## src/rtl/key_event_pkg.sv

```systemverilog
// Shared types and widths for the key event classifier.
package key_event_pkg;

  localparam int unsigned MS_CNT_W = 16;

  typedef enum logic [2:0] {
    IDLE      = 3'd0,
    PRESS1    = 3'd1,
    WAIT2     = 3'd2,
    PRESS2    = 3'd3,
    LONG_HOLD = 3'd4
  } key_state_t;

endpackage

```

## src/rtl/ms_tick_gen.sv

```systemverilog
// Millisecond tick prescaler: one-cycle tick every FREQ_MHZ*1000 cycles,
// restarted from zero whenever clr is high.
module ms_tick_gen #(
  parameter int unsigned FREQ_MHZ = 50
) (
  input  logic clk,
  input  logic rst_n,
  input  logic clr,
  output logic tick
);

  localparam int unsigned DIV   = FREQ_MHZ * 1000;
  localparam int unsigned CNT_W = (DIV > 1) ? $clog2(DIV) : 1;

  logic [CNT_W-1:0] cnt;

  always_ff @(posedge clk or negedge rst_n) begin
    if (!rst_n) begin
      cnt  <= '0;
      tick <= 1'b0;
    end else if (clr) begin
      cnt  <= '0;
      tick <= 1'b0;
    end else if (cnt == CNT_W'(DIV - 1)) begin
      cnt  <= '0;
      tick <= 1'b1;
    end else begin
      cnt  <= cnt + CNT_W'(1);
      tick <= 1'b0;
    end
  end

endmodule

```

## src/rtl/key_event_fsm.sv

```systemverilog
// Classifies a debounced key into short press, long press and double click.
// Define KEY_EVENT_REPEAT_EN to add auto-repeat pulses while a long hold lasts.
module key_event_fsm
  import key_event_pkg::*;
#(
  parameter int unsigned FREQ_MHZ  = 50,
  parameter int unsigned LONG_MS   = 1000,
  parameter int unsigned DCLICK_MS = 300,
  parameter int unsigned REPEAT_MS = 200
) (
  input  logic clk,
  input  logic rst_n,
  input  logic key_level,
  output logic short_press,
  output logic long_press,
  output logic double_click,
  output logic repeat_pulse,
  output logic busy
);

  if (LONG_MS == 0 || DCLICK_MS == 0 || REPEAT_MS == 0 ||
      LONG_MS >= 65536 || DCLICK_MS >= 65536) begin : g_cfg_check
    $error("key_event_fsm: timing parameters must be in 1..65535");
  end

  key_state_t          state, state_next;
  logic                key_d, armed;
  logic                press_evt, release_evt;
  logic                clr, tick;
  logic [MS_CNT_W-1:0] ms_cnt;
  logic                reach_long, reach_dclick;
  logic                short_nxt, long_nxt, dclick_nxt;

  // A key already held when reset releases must be seen released before it can start an event.
  always_ff @(posedge clk or negedge rst_n) begin
    if (!rst_n) begin
      key_d <= 1'b1;
      armed <= 1'b0;
    end else begin
      key_d <= key_level;
      armed <= armed | key_level;
    end
  end

  assign press_evt   = key_d & ~key_level & armed;
  assign release_evt = ~key_d & key_level;
  assign clr         = (state_next != state);

  ms_tick_gen #(.FREQ_MHZ(FREQ_MHZ)) u_tick (
    .clk   (clk),
    .rst_n (rst_n),
    .clr   (clr),
    .tick  (tick)
  );

  always_ff @(posedge clk or negedge rst_n) begin
    if (!rst_n)                        ms_cnt <= '0;
    else if (clr)                      ms_cnt <= '0;
    else if (tick && (ms_cnt != '1))   ms_cnt <= ms_cnt + MS_CNT_W'(1);
  end

  // True in the tick cycle that makes the count reach the threshold.
  assign reach_long   = tick && (ms_cnt == MS_CNT_W'(LONG_MS - 1));
  assign reach_dclick = tick && (ms_cnt == MS_CNT_W'(DCLICK_MS - 1));

`ifdef KEY_EVENT_REPEAT_EN
  localparam int unsigned REP_W = (REPEAT_MS > 1) ? $clog2(REPEAT_MS) : 1;

  logic [REP_W-1:0] rep_cnt;
  logic             rep_hit;
  logic             repeat_nxt;

  always_ff @(posedge clk or negedge rst_n) begin
    if (!rst_n)  rep_cnt <= '0;
    else if (clr) rep_cnt <= '0;
    else if (tick) rep_cnt <= rep_hit ? '0 : rep_cnt + REP_W'(1);
  end

  assign rep_hit = tick && (rep_cnt == REP_W'(REPEAT_MS - 1));
`endif

  always_comb begin
    state_next = state;
    short_nxt  = 1'b0;
    long_nxt   = 1'b0;
    dclick_nxt = 1'b0;
`ifdef KEY_EVENT_REPEAT_EN
    repeat_nxt = 1'b0;
`endif
    case (state)
      IDLE: begin
        if (press_evt) state_next = PRESS1;
      end
      PRESS1: begin
        if (reach_long) begin
          long_nxt   = 1'b1;
          state_next = release_evt ? IDLE : LONG_HOLD;
        end else if (release_evt) begin
          state_next = WAIT2;
        end
      end
      WAIT2: begin
        if (reach_dclick) begin
          short_nxt  = 1'b1;
          state_next = press_evt ? PRESS1 : IDLE;
        end else if (press_evt) begin
          state_next = PRESS2;
        end
      end
      PRESS2: begin
        if (release_evt) begin
          dclick_nxt = 1'b1;
          state_next = IDLE;
        end
      end
      LONG_HOLD: begin
        if (release_evt) state_next = IDLE;
`ifdef KEY_EVENT_REPEAT_EN
        else repeat_nxt = rep_hit;
`endif
      end
      default: state_next = IDLE;
    endcase
  end

  always_ff @(posedge clk or negedge rst_n) begin
    if (!rst_n) begin
      state        <= IDLE;
      busy         <= 1'b0;
      short_press  <= 1'b0;
      long_press   <= 1'b0;
      double_click <= 1'b0;
    end else begin
      state        <= state_next;
      busy         <= (state_next != IDLE);
      short_press  <= short_nxt;
      long_press   <= long_nxt;
      double_click <= dclick_nxt;
    end
  end

`ifdef KEY_EVENT_REPEAT_EN
  always_ff @(posedge clk or negedge rst_n) begin
    if (!rst_n) repeat_pulse <= 1'b0;
    else        repeat_pulse <= repeat_nxt;
  end
`else
  assign repeat_pulse = 1'b0;
`endif

endmodule

```

## config.mk

```make
export PLATFORM = asap7
export DESIGN_NAME = key_event_fsm
export DESIGN_NICKNAME = d
export VERILOG_FILES = /design/src/rtl/key_event_pkg.sv /design/src/rtl/ms_tick_gen.sv /design/src/rtl/key_event_fsm.sv
export SDC_FILE = /design/constraint.sdc
export NUM_CORES = 1
export LEC_CHECK = 0
export ABC_CLOCK_PERIOD_IN_PS = 375
export BUFFER_PORTS_ARGS = -buffer_cell BUFx4_ASAP7_75t_R
export CAP_MARGIN = 20
export CORE_UTILIZATION = 50
export CORNER = BC
export CTS_CLUSTER_SIZE = 25
export DETAILED_ROUTE_END_ITERATION = 16
export GPL_ROUTABILITY_DRIVEN = 0
export PLACE_DENSITY = 0.67
export SYNTH_ARGS = -nofsm -noshare
export SYNTH_HDL_FRONTEND = slang
export SYNTH_HIERARCHICAL = 1
export SYNTH_MINIMUM_KEEP_SIZE = 0
export SYNTH_SLANG_ARGS = --single-unit
```

## constraint.sdc

```tcl
# times in ps, capacitances in fF
create_clock -name clk -period 375 [get_ports clk]
set_clock_uncertainty 10 [all_clocks]
set_input_delay 75 -clock clk [delete_from_list [all_inputs] [get_ports clk]]
set_output_delay 75 -clock clk [all_outputs]
set_load 2 [all_outputs]
```

==> impl_metrics.toml, run 1 <==
[routing]
routedWlPerCell_microns = 1.56
route.detailed.vias_per_inst = 6.59
totalWireLength_microns = 526
post-route-drc-count = 0
firstDrtPassIters = 4
ant_nets = 0
drt-initial-drc-count = 31
m3RoutedLength_microns = 265
vias_after_detailed_routing = 2220
m2_length_microns = 221
m4RoutedLength_microns = 30

[yosys]
postSynthRegisterBits = 42
synth_top_flop_cell = "DFFASRHQNx1"
synth_async_sr_flop_share_pct = 100
postSynthAreaPerCell_sq_um = 0.147
post_synth_inst_count = 233
synth_seq_area_share_pct = 46.5
post_synth_instance_area_sq_um = 34.2
ys_types = 36
yosys_warnings = 33

[clocking]
cts.path.max_buffers = 2
insertion_delay_ps = 40
cts_buffers = 5
cts_root_buffer = "BUFx2"
clkSlewWorstSetupHoldPaths_ps = 29
tritoncts = "done"
number_of_gates_given_a_new_drive_strength_after_cts = 0
post_cts_hold_buffer_count = 0
cts_post_setup_buffers_inserted = 0
clock_sink_count = 42
cts-htree-levels = 2

[worst_setup_path]
critical_path_startpoint_category = "flip-flop"
worst-endpoint-arrival_ps = 289
critical_path.endpoint_type = "flip-flop"
path_class = "flip-flop to flip-flop"
cp_top_family = "simple AND/OR/NAND/NOR gates"
critPathRequiredTime_ps = 391
critPathSlowestCell = "DFFASRHQNx1"
cp_num_buf_inv = 2
crit_path_cell_trace = "OR3x1, NOR3x1, AO21x1, AOI22x1, INVx1, INVx1, OA21x2, AND3x1"
max_stage_delay_ps = 62
cpMostUsedCell = "INVx1"
largest_fanout_of_any_net_on_the_critical_path = 10

[final_layout]
layout.cells.most_common_list = "42 x DFFASRHQNx1, 42 x TIEHIx1, 26 x INVx1, 17 x AND3x1, 15 x NAND2x1"
layout-drive-gt1-share_pct = 20.6
reg_top3 = "ms_cnt x16, u_tick/cnt x16, state x3"
number_of_nets_in_the_layout = 279
antenna_diode_count = 0
synthToLayoutAreaGrowth_pct = 11.1

[sta]
rsz0062_at_grt = "false"
report.final.slew_viol_count = 0
tns_setup_ps = 0
setup_violations = 0
slew_headroom_pct = 76.0
worst-slew-pin-transition_ps = 76.7
hold_slack_ps = 25.6
final_period_minus_worst_setup_slack_ps = 273
fmax_mhz = 3670
final.period_utilization_pct = 72.7
report.final.hold_viol_count = 0

[die]
die-width_microns = 10.3
std_cell_rows = 30
die_area_sq_um = 105
design.core.area_sq_um = 66.5
fp.dieH_microns = 10.3
floorplan.io_pins = 8
start_util_pct = 51.4

[placed_design]
port_buffers = 6
hpwlAfterDp_microns = 377

[power]
power.density_cell_area_nw_per_um2 = 7670
ir_worst_vdd_mv = 1.87
power_switching_uw = 113
internal_power_uw = 179
total_leakage_power_uw = 0.0165
combinationalPowerShare_pct = 23.5
net_switching_share_of_the_total_power_pct = 38.7
clock_power_share_pct = 30.8
seqPwrFrac_pct = 45.7

[grt]
globalRouteOverflowTotal = 0
via_count_of_the_first_global_routing_pass = 1982
grt_max_degree = 43
global_route_wire_length_before_repair_microns = 883
grt_use_total_pct = 6.26

[flow_run]
max_cap_violations = 0

[run_status]
result_of_the_run = "finished, final reports clean"

[hold_path]
worstHoldPathType = "flip-flop to flip-flop"
[synthesized netlist by cell type, types with 2 or more instances]
master | count | area share (%)
DFFASRHQNx1 | 42 | 47
INVx1 | 26 | 3.3
AND3x1 | 17 | 4.3
NAND2x1 | 15 | 3.8
OAI21x1 | 13 | 4.4
OR3x1 | 12 | 3.1
NOR2x1 | 11 | 2.8
OR4x1 | 11 | 3.3
OA211x2 | 9 | 3.1
AND2x2 | 8 | 2.0
BUFx2 | 7 | 1.5
AO21x1 | 6 | 1.5
OA21x2 | 6 | 1.8
OR2x2 | 6 | 1.5
AND4x1 | 5 | 1.5
NOR3x1 | 5 | 2.3
BUFx6f | 4 | 1.7
OR5x1 | 4 | 1.4
AND5x1 | 3 | 1.0
AOI21x1 | 3 | 1.0
OR3x4 | 2 | 0.77
OR4x2 | 2 | 0.68
TIEHIx1 | 2 | 0.26
XOR2x2 | 2 | 0.94
[final cells by class]
| type | count | area, sq um |
|---|---|---|
| tap | 60 | 1.75 |
| inverter | 26 | 1.14 |
| fill | 358 | 28.5 |
| clock buffer | 6 | 0.539 |
| tie | 43 | 1.88 |
| sequential | 42 | 15.9 |
| timing repair buffer | 8 | 0.787 |
| clock inverter | 2 | 0.146 |
| multi-input combinational | 150 | 15.8 |
[logic make-up after synthesis]
family	share of synthesized area [%]
buffers and inverters	6.78
flip-flops	46.5
AO/OA/AOI/OAI	14.7
other	0.384
AND/OR/NAND/NOR	30.2
XOR/XNOR	1.41
[power groups by stage]
stage	clock network, uW	registers [uW]	logic (uW)
final	89.9	133	68.4
after global routing	96.3	134	72.3
after CTS	91.6	133	68.4
after detailed placement	0	137	68.2
after global placement	0	136	68.3
after floorplan	0	128	63.3
[per-layer routing]
layer  GRT usage [%]  vias up  part of all wire [%]
M1                 -      853                     -
M2              14.4     1265                    42
M3              12.9       94                    50
M4              1.57        8                   5.7
M5              1.44        0                   1.7
M6                 0        0                     0
M7                 0        -                     0
[through the flow]
step	area (sq um)	utilization, %	worst slack [ps]	instances	total power [uW]
after CTS	38.0	57.1	104	337	293
after global placement	37.3	56.1	91.0	329	205
after detailed placement	37.3	56.1	88.5	329	205
after floorplan	36.0	-	93.3	273	191
final	38.0	57.1	102	337	291
after global routing	38.0	57.1	95.5	337	302
[worst paths after layout]
kind / end / start / depth (start not counted) / slack [ps]
max: u_tick/cnt[4] / ms_cnt[0] / 8 / 102
min: armed / armed / 1 / 26
max reg2reg: u_tick/cnt[4] / ms_cnt[0] / 8 / 102
min reg2reg: armed / armed / 1 / 26
max in group asynchronous: key_d / rst_n / 1 / 284
min in group asynchronous: state[1] / rst_n / 1 / 33
[worst reg2reg max path, stage delays in order (launching register included)]
cell and delay (ps):
DFFASRHQNx1 62, OR3x1 38, NOR3x1 21, AO21x1 23, AOI22x1 16, INVx1 11
INVx1 28, OA21x2 30, AND3x1 20
No activity file was read; power rests on OpenSTA's default activity.
==> inputs of run 2 (changes only) <==
Settings changed: ABC_CLOCK_PERIOD_IN_PS 375 to 250, PLACE_DENSITY 0.67 to 0.69.
Clock period 375 ps to 250 ps, I/O delays scaled along.
==> run 2 against run 1 <==
Against the previous run: highest routed layer unchanged; register-to-register slack lost 88 ps; global-route usage is 0.19 points higher; cell count is 5.3% higher; clock-buffer cell count increased by 1; first-iteration DRC count up 45%; non-clock buffer count increased by 18; largest cell class unchanged; design area rose by 4.8%; combinational power grew 81%; sequential cell count unchanged; die area did not move; via count grew 3.7%.
==> impl_metrics.toml, run 2 (synthesized netlist as in run 1, its figures left out) <==
[worst_setup_path]
path_class = "flip-flop to flip-flop"
critical_path_startpoint_category = "flip-flop"
worst-endpoint-arrival_ps = 252
critPathRequiredTime_ps = 267
largest_fanout_of_any_net_on_the_critical_path = 6
critPathSlowestCell = "DFFASRHQNx1"
crit_path_cell_trace = "AND2x2, AND5x1, AO21x1, AOI22x1, INVx2, INVx2, OA21x2, AND3x2"
cp_num_buf_inv = 2
critical_path.endpoint_type = "flip-flop"
cp_top_family = "simple AND/OR/NAND/NOR gates"
max_stage_delay_ps = 57
cpMostUsedCell = "INVx2"

[clocking]
cts.path.max_buffers = 2
post_cts_hold_buffer_count = 0
clkSlewWorstSetupHoldPaths_ps = 29
number_of_gates_given_a_new_drive_strength_after_cts = 0
cts_root_buffer = "BUFx2"
cts-htree-levels = 2
insertion_delay_ps = 40
tritoncts = "done"
clock_sink_count = 42
cts_buffers = 5
cts_post_setup_buffers_inserted = 0

[die]
die_area_sq_um = 105
die-width_microns = 10.3
floorplan.io_pins = 8
std_cell_rows = 30
start_util_pct = 51.4
design.core.area_sq_um = 66.5
fp.dieH_microns = 10.3

[final_layout]
nFillCells = 345
synthToLayoutAreaGrowth_pct = 16.4
final_design_area_no_fill_sq_um = 39.8
layout-drive-gt1-share_pct = 26.1
postLayoutCoreUtil_pct = 59.9
reg_top3 = "ms_cnt x16, u_tick/cnt x16, state x3"
multiInputGateArea_sq_um = 15.8
number_of_nets_in_the_layout = 297
layout.cells.most_common_list = "42 x DFFASRHQNx1, 42 x TIEHIx1, 24 x INVx1, 19 x BUFx3, 17 x AND3x1"
layout.area.seq_sq_um = 15.9
antenna_diode_count = 0

[grt]
grt_max_degree = 43
grt_use_total_pct = 6.45
global_route_wire_length_before_repair_microns = 911
globalRouteOverflowTotal = 0
via_count_of_the_first_global_routing_pass = 2073

[power]
power.density_cell_area_nw_per_um2 = 12100
combinationalPowerShare_pct = 25.7
power_switching_uw = 172
internal_power_uw = 310
net_switching_share_of_the_total_power_pct = 35.7
total_leakage_power_uw = 0.0192
seqPwrFrac_pct = 39.5
ir_worst_vdd_mv = 3.65
clock_power_share_pct = 34.8
p_total_uw = 483

[sta]
rsz0062_at_grt = "false"
final_period_minus_worst_setup_slack_ps = 236
tns_setup_ps = 0
slew_headroom_pct = 75.3
final.period_utilization_pct = 94.3
setup_violations = 0
fmax_mhz = 4240
report.final.slew_viol_count = 0
report.final.hold_viol_count = 0
worst-slew-pin-transition_ps = 79.2

[routing]
firstDrtPassIters = 3
routedWlPerCell_microns = 1.55
ant_nets = 0
totalWireLength_microns = 549
vias_after_detailed_routing = 2302
drt-initial-drc-count = 45
post-route-drc-count = 0
route.detailed.vias_per_inst = 6.48

[placed_design]
hpwlAfterDp_microns = 402
port_buffers = 6
placed_cell_areas_sq_um = 38.8

[hold_path]
worstHoldPathType = "input port to asynchronous set/reset pin"

[run_status]
result_of_the_run = "finished, final reports clean"

[flow_run]
max_cap_violations = 0
-- run 2: cell types whose count changed in the layout (fill, tap and decap cells not counted), moves of 2 or more --
cell,change
BUFx3,+17
BUFx12,+2
INVx1,-2
INVx2,+2
-- run 2: worst paths after layout --
path                             from              to  slack, ps  depth (start not counted)
setup / recovery           ms_cnt[11]  u_tick/cnt[14]         14                          8
hold / removal                  rst_n  u_tick/cnt[10]          9                          1
setup reg to reg           ms_cnt[11]  u_tick/cnt[14]         14                          8
hold reg to reg                 armed           armed         26                          1
max in group asynchronous       rst_n           key_d        175                          1
min in group clk            key_level           key_d         15                          2
-- run 2: layout make-up --
class / count / area share [%]
Clock buffer: 7 / 2.09
Clock inverter: 1 / 0.183
Inverter: 26 / 2.93
Multi-Input combinational cell: 150 / 39.8
Sequential cell: 42 / 40.0
Tap cell: 60 / 4.40
Tie cell: 43 / 4.73
Timing Repair Buffer: 26 / 5.90
-- run 2: metrics by stage --
stage / setup slack, ps / hold WS, ps / std cells
finish: 14.3 / 8.86 / 355
global route: 8.13 / 8.03 / 355
CTS: 16.2 / 2.12 / 354
detailed placement: 17.9 / 26.2 / 346
global placement: 19.0 / 26.1 / 346
floorplan: 0.174 / 14.2 / 273
-- run 2: per-layer routing --
layer  vias up  wire, microns  GRT usage, %
M1         889              -             -
M2        1298            221          15.4
M3         106            277          13.1
M4           9             42          1.57
M5           0              7          1.25
M6           0              0             0
M7           -              0             0
-- run 2: worst register-to-register path, stage by stage (launching register included) --
cell         delay, ps
DFFASRHQNx1         57
AND2x2              22
AND5x1              28
AO21x1              28
AOI22x1             17
INVx2                9
INVx2                7
OA21x2              22
AND3x2              23
-- run 2: power by group through the flow --
stage          Sequential [uW]  Clock [uW]  Combinational, uW
2_1_floorplan              192           0               95.8
3_3_place_gp               196           0                122
3_5_place_dp               196           0                123
4_1_cts                    191         171                124
5_1_grt                    192         177                130
6_report                   191         168                124
==> inputs of run 3 (changes only) <==
Settings changed: ABC_CLOCK_PERIOD_IN_PS 250 to 210, CAP_MARGIN 20 to default, HOLD_SLACK_MARGIN from default to 10.0.
Clock period 250 ps to 210 ps, I/O delays scaled along.
==> run 3 against run 2 <==
Against the previous run: the run now ends with negative setup slack unresolved; sequential cell count did not move; clock power rose by 11%; sequential power rose by 16%; via count rose by 5.8%; cell count rose by 11%; register-to-register slack got worse by 22 ps; critical path depth fell by 2; non-clock buffer count rose by 38; setup slack got worse by 22 ps; core utilization rose by 6.1 points; global-route usage rose by 0.53 points; largest power group unchanged.
==> impl_metrics.toml, run 3 (synthesized netlist as in run 1, its figures left out) <==
[sta]
final_period_minus_worst_setup_slack_ps = 218
report.final.slew_viol_count = 0
post-route-worst-setup-slack_ps = -8.12
report.final.hold_viol_count = 0
setup_violations = 12
fmax_mhz = 4580
rsz0062_at_grt = "true"
slew_headroom_pct = 75.5
worst-slew-pin-transition_ps = 78.5
final.period_utilization_pct = 104

[routing]
m2_length_microns = 218
firstDrtPassIters = 4
m4RoutedLength_microns = 43
vias_after_detailed_routing = 2436
post-route-drc-count = 0
totalWireLength_microns = 597
route.detailed.vias_per_inst = 6.18
drt-initial-drc-count = 28
routedWlPerCell_microns = 1.52
m3RoutedLength_microns = 325
ant_nets = 0

[die]
floorplan.io_pins = 8
die_area_sq_um = 105
die-width_microns = 10.3
fp.dieH_microns = 10.3
std_cell_rows = 30
start_util_pct = 51.4
design.core.area_sq_um = 66.5

[grt]
global_route_wire_length_before_repair_microns = 987
globalRouteOverflowTotal = 0
grt_max_degree = 43
grt_use_total_pct = 6.98
via_count_of_the_first_global_routing_pass = 2315

[clocking]
clock_sink_count = 42
cts_root_buffer = "BUFx2"
insertion_delay_ps = 39
cts_buffers = 5
cts.path.max_buffers = 2
cts-htree-levels = 2
clkSlewWorstSetupHoldPaths_ps = 27
tritoncts = "done"

[flow_run]
max_cap_violations = 0

[power]
internal_power_uw = 382
net_switching_share_of_the_total_power_pct = 35.1
clock_power_share_pct = 31.7
power_switching_uw = 207
power.density_cell_area_nw_per_um2 = 13400
ir_worst_vdd_mv = 4.92
p_total_uw = 588
seqPwrFrac_pct = 37.8
total_leakage_power_uw = 0.0251
combinationalPowerShare_pct = 30.6

[placed_design]
port_buffers = 6
hpwlAfterDp_microns = 451
dp_cells = 374

[final_layout]
synthToLayoutAreaGrowth_pct = 28.2
layout-drive-gt1-share_pct = 36.2
fin_cells = 394
postLayoutCoreUtil_pct = 66.0
nFillCells = 367
most_common_cell_after_layout_fill_and_taps_aside = "BUFx3"
number_of_nets_in_the_layout = 336
layout.cells.most_common_list = "52 x BUFx3, 42 x DFFASRHQNx1, 42 x TIEHIx1, 23 x INVx1, 17 x AND3x1"
antenna_diode_count = 0
reg_top3 = "ms_cnt x16, u_tick/cnt x16, state x3"

[worst_setup_path]
critical_path_startpoint_category = "flip-flop"
critical_path.endpoint_type = "flip-flop"
largest_fanout_of_any_net_on_the_critical_path = 3
worst-endpoint-arrival_ps = 235
rr_worst_depth = 6
timing.reg2reg.setup_slack_ps = -8
critPathRequiredTime_ps = 227
regToRegStartpoint = "ms_cnt[8]"
setup.worst_path.start = "ms_cnt[8]"
timing.rr.end = "ms_cnt[5]"
path_class = "flip-flop to flip-flop"

[hold_path]
worstHoldPathType = "input port to asynchronous set/reset pin"

[run_status]
failed_checks = "negative setup slack"
result_of_the_run = "finished with violations"
[run 3: metal layers]
metal  vias up  GRT usage (%)  part of all wire, %
M2        1346           15.2                   37
M3         107           15.4                   54
M7           -              0                    0
M5           0           1.52                  1.7
M6           0              0                    0
M1         968              -                    -
M4          15           1.61                  7.2
[run 3: cell type report]
type                    instances  area [sq um]  share of cell area (%)
inverters                      26          1.22                    2.79
repair buffers                 64          5.89                    13.4
multi-input cells             151          16.3                    37.3
flip-flops and latches         42          15.9                    36.3
tie cells                      43          1.88                    4.29
clock buffers                   8         0.846                    1.93
well taps                      60          1.75                    3.99
[run 3: what timing repair did]
item / in CTS / in global routing
hold endpoints to repair: 42 / 0
gates cloned: 1 / 0
endpoints found under the setup margin: 25 / 30
setup buffers: 1 / 8
hold buffers: 2 / 0
pin swaps: 8 / 9
resized for setup: 3 / 1
[run 3: per-stage QoR]
| stage | hold WS, ps | setup TNS [ps] | setup WS, ps | cell area (sq um) |
|---|---|---|---|---|
| 2_1_floorplan | 6.21 | -223 | -23.5 | 36.2 |
| 3_3_place_gp | 25.6 | -43.8 | -6.93 | 41.7 |
| 3_5_place_dp | 25.8 | -55.7 | -7.70 | 41.7 |
| 4_1_cts | 14.1 | -81.1 | -8.33 | 43.0 |
| 5_1_grt | 13.0 | -119 | -10.8 | 43.9 |
| 6_report | 14.0 | -36.4 | -8.12 | 43.9 |
[run 3: power groups by stage]
stage | Clock, uW | Combinational [uW] | Sequential, uW
after floorplan | 0 | 116 | 229
after global placement | 0 | 175 | 227
after detailed placement | 0 | 176 | 227
after CTS | 189 | 178 | 222
after global routing | 196 | 187 | 223
final | 186 | 180 | 222
[run 3: how the worst max path moves through the flow]
stage | depth (start not counted) | slack (ps) | endpoint
floorplan | 8 | -24 | u_tick/cnt[14]
global placement | 9 | -7 | u_tick/cnt[14]
detailed placement | 9 | -8 | u_tick/cnt[14]
CTS | 9 | -8 | u_tick/cnt[14]
global route | 6 | -11 | ms_cnt[5]
finish | 6 | -8 | ms_cnt[5]
[run 3: worst max-delay path, stage by stage, from the launching register on]
cell	delay [ps]
DFFASRHQNx1	47
OR4x2	36
OR4x1	36
BUFx3	19
OA211x2	24
XNOR2x2	21
AND2x2	14
